--- src/rtl/instr_fetch_queue_pkg.sv ---
// instr_fetch_queue_pkg: shared instruction-word layout, fetch FSM encoding and queue entry sizing
package instr_fetch_queue_pkg;
  localparam int opcode_lsb = 0;
  localparam int default_opcode_width = 5;
  localparam int default_nop_opcode = 0;
  typedef enum logic [1:0] {IDLE, FETCH, DRAIN} fetch_state_e;
  // Queue entry is {instr, block, last}, MSB to LSB
  function automatic int entry_width(input int iw, input int bw);
    return iw + bw + 1;
  endfunction
endpackage

--- src/rtl/instr_fetch_queue_if.sv ---
// instr_fetch_queue_if: control, instruction-memory and decoder-side signals of the fetch queue
interface instr_fetch_queue_if #(
  parameter int instr_width = 32,
  parameter int n_blocks = 256
);
  localparam int bw = $clog2(n_blocks);
  logic enable;
  logic sample_tick;
  logic [bw-1:0] n_blocks_running;
  logic [bw-1:0] last_block;
  logic instr_read_en;
  logic [bw-1:0] instr_read_addr;
  logic [instr_width-1:0] instr_read_val;
  logic out_valid;
  logic out_ready;
  logic [instr_width-1:0] instr_out;
  logic [bw-1:0] block_out;
  logic last_out;
  logic frame_done;
  logic overrun;
  modport master (
    input enable, sample_tick, n_blocks_running, last_block, instr_read_val, out_ready,
    output instr_read_en, instr_read_addr, out_valid, instr_out, block_out, last_out, frame_done, overrun
  );
  modport slave (
    output enable, sample_tick, n_blocks_running, last_block, instr_read_val, out_ready,
    input instr_read_en, instr_read_addr, out_valid, instr_out, block_out, last_out, frame_done, overrun
  );
endinterface

--- src/rtl/instr_fetch_queue_fetch_fifo.sv ---
// instr_fetch_queue_fetch_fifo: synchronous first-word-fall-through FIFO with occupancy count
module instr_fetch_queue_fetch_fifo #(
  parameter int width = 8,
  parameter int depth = 4
) (
  input  logic clk,
  input  logic reset_n,
  input  logic push_i,
  input  logic [width-1:0] din_i,
  input  logic pop_i,
  output logic [width-1:0] dout_o,
  output logic [$clog2(depth):0] count_o
);
  localparam int aw = $clog2(depth);
  localparam int cw = aw + 1;
  logic [width-1:0] mem_q [depth];
  logic [aw-1:0] wr_q, rd_q;
  logic [cw-1:0] count_q;
  logic do_pop, do_push;
  assign do_pop = pop_i && count_q != '0;
  assign do_push = push_i && (count_q != cw'(depth) || do_pop);
  assign dout_o = mem_q[rd_q];
  assign count_o = count_q;
  always_ff @(posedge clk) begin
    if (!reset_n) begin
      wr_q <= '0;
      rd_q <= '0;
      count_q <= '0;
    end else begin
      if (do_push) begin
        mem_q[wr_q] <= din_i;
        wr_q <= wr_q + aw'(1);
      end
      if (do_pop) rd_q <= rd_q + aw'(1);
      count_q <= count_q + cw'(do_push) - cw'(do_pop);
    end
  end
endmodule

--- src/rtl/instr_fetch_queue.sv ---
// instr_fetch_queue: frame-based instruction fetcher that drops NOPs and queues words for the decoder
module instr_fetch_queue
  import instr_fetch_queue_pkg::*;
#(
  parameter int instr_width = 32,
  parameter int n_blocks = 256,
  parameter int fifo_depth = 4,
  parameter int mem_latency = 1,
  parameter int opcode_width = default_opcode_width,
  parameter int nop_opcode = default_nop_opcode
) (
  input logic clk,
  input logic reset_n,
  instr_fetch_queue_if.master bus
);
  localparam int bw = $clog2(n_blocks);
  localparam int cw = $clog2(fifo_depth) + 1;
  localparam int ew = entry_width(instr_width, bw);
  fetch_state_e state_q, state_d;
  logic [bw-1:0] last_q, last_d, addr_q, addr_d, rd_addr_q, rd_addr_d;
  logic [bw-1:0] cur, lim, ret_a, h_block;
  logic rd_en_q, frame_done_q, overrun_q;
  logic issue, start, drain_done, ret_v, push, pop, valid, h_last;
  logic [mem_latency-1:0] fv_q;
  logic [bw-1:0] fa_q [mem_latency];
  logic [cw-1:0] count;
  logic [ew-1:0] din, dout;
  logic [instr_width-1:0] h_instr;
  int in_flight;
  always_comb begin
    in_flight = int'(rd_en_q);
    for (int i = 0; i < mem_latency; i++) in_flight += int'(fv_q[i]);
  end
  assign ret_v = fv_q[mem_latency-1];
  assign ret_a = fa_q[mem_latency-1];
  assign push = ret_v && bus.instr_read_val[opcode_lsb +: opcode_width] != opcode_width'(nop_opcode);
  assign din = {bus.instr_read_val, ret_a, ret_a == last_q};
  assign valid = count != '0;
  assign pop = valid && bus.out_ready && bus.enable;
  assign drain_done = state_q == DRAIN && count == '0 && in_flight == 0;
  // A tick on the cycle the previous frame drains counts as a fresh start, not an overrun
  assign start = bus.sample_tick && bus.n_blocks_running != '0 && (state_q == IDLE || drain_done);
  assign cur = start ? '0 : addr_q;
  assign lim = start ? bus.last_block : last_q;
  // Credits cover both queued entries and reads still in the memory pipe, so a return never finds the queue full
  assign issue = (start || state_q == FETCH) && bus.enable && int'(count) + in_flight < fifo_depth;
  always_comb begin
    state_d = issue && cur == lim ? DRAIN : start ? FETCH : drain_done ? IDLE : state_q;
    last_d = lim;
    addr_d = issue ? cur + bw'(1) : cur;
    rd_addr_d = issue ? cur : rd_addr_q;
  end
  always_ff @(posedge clk) begin
    if (!reset_n) begin
      state_q <= IDLE;
      last_q <= '0;
      addr_q <= '0;
      rd_en_q <= 1'b0;
      rd_addr_q <= '0;
      fv_q <= '0;
      frame_done_q <= 1'b0;
      overrun_q <= 1'b0;
    end else begin
      state_q <= state_d;
      last_q <= last_d;
      addr_q <= addr_d;
      rd_en_q <= issue;
      rd_addr_q <= rd_addr_d;
      frame_done_q <= drain_done;
      overrun_q <= bus.sample_tick && (state_q == FETCH || (state_q == DRAIN && !drain_done));
      fv_q[0] <= rd_en_q;
      for (int i = 1; i < mem_latency; i++) fv_q[i] <= fv_q[i-1];
    end
  end
  always_ff @(posedge clk) begin
    fa_q[0] <= rd_addr_q;
    for (int i = 1; i < mem_latency; i++) fa_q[i] <= fa_q[i-1];
  end
  instr_fetch_queue_fetch_fifo #(.width(ew), .depth(fifo_depth)) u_fifo (
    .clk(clk),
    .reset_n(reset_n),
    .push_i(push),
    .din_i(din),
    .pop_i(pop),
    .dout_o(dout),
    .count_o(count)
  );
  assign {h_instr, h_block, h_last} = dout;
  assign bus.out_valid = valid;
  assign bus.instr_out = valid ? h_instr : '0;
  assign bus.block_out = valid ? h_block : '0;
  assign bus.last_out = valid && h_last;
  assign bus.instr_read_en = rd_en_q;
  assign bus.instr_read_addr = rd_addr_q;
  assign bus.frame_done = frame_done_q;
  assign bus.overrun = overrun_q;
endmodule

--- src/flat_wrapper.sv ---
// flat-port wrapper written by rule: the top's interface ports become plain ports
module instr_fetch_queue_flat import instr_fetch_queue_pkg::*;
#(
  parameter int instr_width = 32,
  parameter int n_blocks = 256,
  parameter int fifo_depth = 4,
  parameter int mem_latency = 1,
  parameter int opcode_width = default_opcode_width,
  parameter int nop_opcode = default_nop_opcode
)
  (clk, reset_n, bus_enable, bus_sample_tick, bus_n_blocks_running, bus_last_block, bus_instr_read_val, bus_out_ready, bus_instr_read_en, bus_instr_read_addr, bus_out_valid, bus_instr_out, bus_block_out, bus_last_out, bus_frame_done, bus_overrun);
  instr_fetch_queue_if #(.instr_width(instr_width), .n_blocks(n_blocks)) bus_i ();
  input logic clk;
  input logic reset_n;
  input wire logic [$bits(bus_i.enable)-1:0] bus_enable;
  input wire logic [$bits(bus_i.sample_tick)-1:0] bus_sample_tick;
  input wire logic [$bits(bus_i.n_blocks_running)-1:0] bus_n_blocks_running;
  input wire logic [$bits(bus_i.last_block)-1:0] bus_last_block;
  input wire logic [$bits(bus_i.instr_read_val)-1:0] bus_instr_read_val;
  input wire logic [$bits(bus_i.out_ready)-1:0] bus_out_ready;
  output wire logic [$bits(bus_i.instr_read_en)-1:0] bus_instr_read_en;
  output wire logic [$bits(bus_i.instr_read_addr)-1:0] bus_instr_read_addr;
  output wire logic [$bits(bus_i.out_valid)-1:0] bus_out_valid;
  output wire logic [$bits(bus_i.instr_out)-1:0] bus_instr_out;
  output wire logic [$bits(bus_i.block_out)-1:0] bus_block_out;
  output wire logic [$bits(bus_i.last_out)-1:0] bus_last_out;
  output wire logic [$bits(bus_i.frame_done)-1:0] bus_frame_done;
  output wire logic [$bits(bus_i.overrun)-1:0] bus_overrun;
  assign bus_i.enable = bus_enable;
  assign bus_i.sample_tick = bus_sample_tick;
  assign bus_i.n_blocks_running = bus_n_blocks_running;
  assign bus_i.last_block = bus_last_block;
  assign bus_i.instr_read_val = bus_instr_read_val;
  assign bus_i.out_ready = bus_out_ready;
  assign bus_instr_read_en = bus_i.instr_read_en;
  assign bus_instr_read_addr = bus_i.instr_read_addr;
  assign bus_out_valid = bus_i.out_valid;
  assign bus_instr_out = bus_i.instr_out;
  assign bus_block_out = bus_i.block_out;
  assign bus_last_out = bus_i.last_out;
  assign bus_frame_done = bus_i.frame_done;
  assign bus_overrun = bus_i.overrun;
  instr_fetch_queue #(.instr_width(instr_width), .n_blocks(n_blocks), .fifo_depth(fifo_depth), .mem_latency(mem_latency), .opcode_width(opcode_width), .nop_opcode(nop_opcode)) u_core (.clk(clk), .reset_n(reset_n), .bus(bus_i));
endmodule
--- config.mk ---
export PLATFORM = ihp-sg13g2
export DESIGN_NAME = instr_fetch_queue_flat
export DESIGN_NICKNAME = d
export VERILOG_FILES = /design/src/rtl/instr_fetch_queue_pkg.sv /design/src/rtl/instr_fetch_queue_if.sv /design/src/rtl/instr_fetch_queue_fetch_fifo.sv /design/src/rtl/instr_fetch_queue.sv /design/src/flat_wrapper.sv
export SDC_FILE = /design/constraint.sdc
export NUM_CORES = 1
export LEC_CHECK = 0
export ABC_AREA = 1
export BUFFER_PORTS_ARGS = -buffer_cell sg13g2_buf_2
export CAP_MARGIN = 40
export CELL_PAD_IN_SITES_DETAIL_PLACEMENT = 1
export CELL_PAD_IN_SITES_GLOBAL_PLACEMENT = 1
export CORE_ASPECT_RATIO = 0.6
export CORE_MARGIN = 25
export CORE_UTILIZATION = 35
export DETAILED_ROUTE_END_ITERATION = 12
export PLACE_DENSITY_LB_ADDON = 0.1
export SLEW_MARGIN = 30
export SYNTH_ARGS = -nofsm -noshare
export SYNTH_HDL_FRONTEND = slang
export SYNTH_HIERARCHICAL = 1
export SYNTH_SLANG_ARGS = --single-unit
--- constraint.sdc ---
create_clock -name clk -period 1.65 [get_ports clk]
set_input_delay 0.33 -clock clk [delete_from_list [all_inputs] [get_ports clk]]
set_output_delay 0.33 -clock clk [all_outputs]
set_load 0.1 [all_outputs]
* Word level (Yosys, flattened, before mapping)
Memory sizes are Yosys's and may differ from the RTL's. A register that Yosys moved wholly into a read port is not among the register bits. Index checks and enable logic that the tools add are counted.
Word-level totals: flip-flop bits (word level) 37, bits in writable memories 172, input bits 53, output and inout bits 53, logic and storage cells 70, memories kept 2
Operators by class: $add $sub $neg 7, magnitude comparators 1, equal/unequal tests 5, multiplexer cells 13, bitwise gates (word level) 1, reductions and logical operators 29
Memories:
- u_core.u_fifo.mem_q | words 4, width 41, read ports 1, clocked after memory_dff 1, wr ports 1, RTL line instr_fetch_queue_fetch_fifo.sv:16 | logic [width-1:0] mem_q [depth];
- u_core.fa_q | words 1, width 8, read ports 1, clocked after memory_dff 0, wr ports 1, RTL line instr_fetch_queue.sv:25 | logic [bw-1:0] fa_q [mem_latency];
Operators by type and width (number):
- $add 4x32->32 | 1
- $logic_not 32->1 | 1
- $lt 32x4->1 const B | 1
- $mux 32 | 1
- $mux 8 | 4
- $eq 8x8->1 | 2
- $logic_and 1x1->1 | 15
- $mux 2 | 5
- $add 8x1->8 const B | 1
- $reduce_bool 8->1 | 1
- $reduce_bool 3->1 | 2
- $reduce_bool 5->1 | 1
- $add 2x1->2 const B | 2
- $logic_or 1x1->1 | 4
- $add 3x1->3 | 1
- $logic_not 3->1 | 1
- $mux 1 | 3
- $ne 3x3->1 const B | 1
- $sub 3x1->3 | 1
- $add 1x1->2 | 1
- $eq 2x1->1 const B | 1
- $eq 2x2->1 const B | 1
- $logic_not 2->1 | 1
- $reduce_bool 2->1 | 1
- other kinds (3) | 3

* Depth between registers and ports, before layout
word-level depth 10, gate-level depth with buffers 15, depth with buffers taken out 14

* By module
The synthesis kept the hierarchy.
Modules (own cells, without submodules):
- instr_fetch_queue_fetch_fifo | instances 1, cells an instance 862, area each 14517.3 um^2, sequential area each 8475.1 um^2
- instr_fetch_queue | instances 1, cells an instance 251, area each 3725.0 um^2, sequential area each 1861.6 um^2

* Least setup slack after synthesis
No wires, ideal clock.
kind register to register, start register u_core.rd_en_q, in the netlist u_core/bus.instr_read_en, end register u_core.addr_q[7], library setup time 0.121 ns, data arrival time 1.551 ns, data required time 1.529 ns, setup slack -0.022 ns, stages on the path, launching flop included 12, buffers on the path 0, clock period less this slack 1.672 ns, cell sequence dfrbpq_1 nor2_2 nand2_1 nand2_1 nand2_2 nand4_1 nor2b_2 nand3_1 nor3_2 nand2_1 nand2_1 nor2b_1
On the way: word-level cells in the longest chain between the ends 9, elaborated cells between the ends (all ways) 13, those cells by class 3 x add/sub; 1 x order compare; 2 x mux; 7 x reduce/logical
RTL lines:
- from (decl) | RTL line instr_fetch_queue.sv:22 | logic rd_en_q, frame_done_q, overrun_q;
- from (signal assigned) | RTL line instr_fetch_queue.sv:67 | rd_en_q <= issue;
- $add 1x1->2 (*) | RTL line instr_fetch_queue.sv:32 | for (int i = 0; i < mem_latency; i++) in_flight += int'(fv_q[i]);
- branches (longest 7 deep; another with $add 4x32->32)
- $mux 8 (*) | RTL line instr_fetch_queue.sv:50 | addr_d = issue ? cur + bw'(1) : cur;
- to (signal assigned) | RTL line instr_fetch_queue.sv:66 | addr_q <= addr_d;
- to (decl) | RTL line instr_fetch_queue.sv:20 | logic [bw-1:0] last_q, last_d, addr_q, addr_d, rd_addr_q, rd_addr_d;
Every way passes the cells marked *. A chain may end at the register's enable or synchronous reset.

* Worst setup path in the final report
start register u_core.u_fifo.count_q[2], in the netlist u_core/u_fifo/count_o[2], end output bus_instr_out[6]
On the way: word-level cells in the longest chain between the ends 2
RTL lines:
- from (decl) | RTL line instr_fetch_queue_fetch_fifo.sv:18 | logic [cw-1:0] count_q;
- from (signal assigned) | RTL line instr_fetch_queue_fetch_fifo.sv:35 | count_q <= count_q + cw'(do_push) - cw'(do_pop);
- $reduce_bool 3->1 | RTL line instr_fetch_queue.sv:38 | assign valid = count != '0;
- $mux 32 | RTL line instr_fetch_queue.sv:90 | assign bus.instr_out = valid ? h_instr : '0;
- to (decl) | RTL line flat_wrapper.sv:24 | output wire logic [$bits(bus_i.instr_out)-1:0] bus_instr_out;
No other way between the ends.

==> impl_metrics.env <==
export IMPL_fin_setup_tns_ns=0
export IMPL_drv_fanout=0
export IMPL_p_leak_nw=1672
export IMPL_area_growth_pct=40.01
export IMPL_synth_common_cells="nand2_1 (289), dfrbpq_1 (211), o21ai_1 (177)"
export IMPL_outcome="finished clean"
export IMPL_sequentialPowerShare_pct=56.2
export IMPL_finalCritPeriodShare_pct=95.00
export IMPL_slew_headroom_pct=89.19
export IMPL_crit_path_end_kind="output pin"
export IMPL_yosys_area_top_type="dfrbpq_1"
export IMPL_ys_ff_latch=211
export IMPL_synth_cell_types=28
export IMPL_dp_hpwl_um=32020
export IMPL_path_clk_slew_ns=0.03
export IMPL_avgSynthCellArea_um2=16.39
export IMPL_synth_cell_area_um2=18240
export IMPL_rr_startpoint="u_core/u_fifo/count_o[2]$_SDFF_PN0_"
export IMPL_wl_per_cell_um=26.17
export IMPL_port_buffers=105
export IMPL_holdBufCountCts=0
export IMPL_cpPeakStageDelay_ns=0.18
export IMPL_placementRows=46
export IMPL_cts_root_buf="buf_16"
export IMPL_timing_final_max_slew_violations=0
export IMPL_cpLargestDelayFamily="buffers and inverters"
export IMPL_startpoint="u_core/u_fifo/count_o[2]$_SDFF_PN0_"
export IMPL_grt_pass1_vias=9265
export IMPL_synthFlopType="dfrbpq_1"
export IMPL_cts_tree="built"
export IMPL_fmax_mhz=638.0
export IMPL_grt_usage_pct=6.817
export IMPL_p_clk_share_pct=33.7
export IMPL_grt_first_pass_wirelength_um=62650
export IMPL_vdd_drop_max_v=0.01287
export IMPL_htreeDepth=2
export IMPL_synth_top_area_share_pct=56.66
export IMPL_startpoint_type="register"
export IMPL_crit_arrival_ns=1.24
export IMPL_synthTopCellsByArea="dfrbpq_1 (57%), nand2_1 (11%), o21ai_1 (8.8%)"
export IMPL_min_period_ns=1.568
export IMPL_worst_path_max_delay_cell="dfrbpq_1"
export IMPL_hold_violations=0
export IMPL_fill_cells=3376
export IMPL_first_pass_iters=4
export IMPL_worstPathRequired_ns=1.32
export IMPL_grt_max_degree=9
export IMPL_crit_type="reg2out"
export IMPL_wl_metal3_um=20110
export IMPL_ioPinCount=106
export IMPL_placed_area_um2=23210
export IMPL_syn_inst=1113
export IMPL_power_switching_w=0.002400
export IMPL_dieArea_um2=78200
export IMPL_yosys_warnings=5
export IMPL_clockBufferDepth=3
export IMPL_core_um2=51160
export IMPL_antenna_found_initial=0
export IMPL_n_antenna_cell=0
export IMPL_drc_errors=0
export IMPL_via_count=8335
export IMPL_min_from="u_core/bus.instr_read_addr[6]$_SDFFE_PN0P_"
export IMPL_crit_buf_inv=4
export IMPL_rsz0062_at_grt="true"
export IMPL_cts_sinks=211
export IMPL_internal_power_w=0.01110
export IMPL_pwr_share_comb_pct=10.1
export IMPL_drt_iter0_drc=249
export IMPL_taps=0
export IMPL_routabilityCongestion=0.4772
export IMPL_layout_drive_gt1_share_pct=20.22
export IMPL_ant_nets=0
export IMPL_worstMarginPinSlew_ns=0.2710
export IMPL_vias_per_cell=5.350
export IMPL_powerDensity_nw_per_um2=528.5
export IMPL_cpMostUsedCell="buf_4"
export IMPL_wl_metal4_um=99
export IMPL_min_path_type="reg2reg"
export IMPL_finalSetupViolations=0
export IMPL_switching_share_pct=17.78
export IMPL_insertion_delay_ns=0.25
export IMPL_synth_most_common_cell="nand2_1"
export IMPL_wl_metal2_um=20550
export IMPL_die_y_um=226.8
export IMPL_detail_route_wirelength_um=40770
export IMPL_design_area_um2=25540
export IMPL_skew_ns=0.004383
export IMPL_fp_dieW_um=344.7
export IMPL_maxCapViolations=0
export IMPL_crit_path_cell_trace="nor3_2, buf_4, buf_4, buf_4, nor2b_2, buf_16"
export IMPL_grt_overflow=0
export IMPL_floorplan_initialDensity_pct=35.66
export IMPL_cts_made_buffers=32
export IMPL_cp_max_fo=8
export IMPL_yosysSeqAreaShare_pct=56.66
export IMPL_fin_nets=1611
layout by cell type, fill, tap and decap left out:
cell type,Yosys,final
a21oi_1,98,97
a21oi_2,0,1
a22oi_1,41,41
and2_1,8,8
and3_1,2,2
buf_1,33,66
buf_16,8,83
buf_2,13,91
buf_4,19,15
buf_8,0,54
dfrbpq_1,211,208
dfrbpq_2,0,3
inv_1,66,63
inv_2,0,1
inv_4,1,3
mux2_1,4,4
nand2_1,289,283
nand2_2,5,11
nand2b_1,9,8
nand2b_2,0,1
nand3_1,9,9
nand4_1,1,1
nor2_1,34,31
nor2_2,2,5
nor2b_1,50,9
nor2b_2,3,44
nor3_1,13,12
nor3_2,2,3
nor4_1,3,3
o21ai_1,177,177
tiehi,2,211
xnor2_1,2,2
xor2_1,8,8
final cells by class:
class / count / area, um2 / area share, %
Timing Repair Buffer: 275 / 5019 / 19.65
Sequential cell: 211 / 10340 / 40.49
Multi-Input combinational cell: 760 / 6726 / 26.33
Clock buffer: 34 / 1542 / 6.038
Inverter: 67 / 382.8 / 1.499
Tie cell: 211 / 1531 / 5.995
worst paths after layout:
| kind | endpoint | slack, ns | cells after the start |
|---|---|---|---|
| setup / recovery | bus_instr_out[6] | 0.08 | 6 |
| hold reg to reg | u_core/fa_q[0][6]$_DFF_P_ | 0.22 | 0 |
| setup reg to reg | u_core/u_fifo/mem_q[1][24]$_DFFE_PP_ | 0.13 | 13 |
| hold / removal | u_core/fa_q[0][6]$_DFF_P_ | 0.22 | 0 |
what timing repair did:
item,in CTS,in global routing
gates resized for setup,92,58
pin swaps,4,16
setup endpoints to repair,43,53
setup buffers,1,9
through the flow:
stage	util, %	total power (W)	worst slack (ns)	hold slack, ns	cells
finish	49.93	0.01350	0.08249	0.2249	1558
CTS	49.07	0.01359	0.0001295	0.2286	1549
global placement	45.36	0.008885	-0.01016	0.2236	1514
detailed placement	45.36	0.008902	-0.1255	0.2244	1514
global route	49.93	0.01394	-0.04732	0.2381	1558
floorplan	-	0.008398	0.03136	0.2667	1322
cell families (layout without fill, tap and decap cells):
group           after synthesis  after routing  synth area share (%)
simple gates                430            430                 18.46
compound gates              316            316                 16.11
flops                       211            211                 56.66
buf+inv                     140            376                 7.489
xor+xnor                     10             10                0.7957
mux                           4              4                0.3978
other cells                   2            211               0.07957
power groups by stage:
stage               sequential (W)  clock [W]  combinational (W)
floorplan                  0.00764          0           0.000754
global placement           0.00764          0            0.00125
detailed placement         0.00764          0            0.00126
CTS                        0.00759    0.00464            0.00136
global route               0.00762    0.00483            0.00149
finish                     0.00759    0.00455            0.00137
sequential cells by signal, indices dropped and copies added, names as in the netlist, 3 cells and up, named ones only:
register,flops
u_core/u_fifo/count_o,3
u_core/addr_q,8
u_core/last_q,8
u_core/fa_q,8
u_core/bus.instr_read_addr,8
u_core/u_fifo/mem_q,164
metal layers:
| layer | global-route usage (%) | part of all wire, % | vias to the layer above |
|---|---|---|---|
| Metal5 | 0 | 0.029 | - |
| Metal2 | 14.88 | 50 | 3760 |
| Metal4 | 0 | 0.24 | 4 |
| Metal1 | - | - | 4542 |
| Metal3 | 12.56 | 49 | 29 |
No activity file was read; power rests on OpenSTA's default activity.
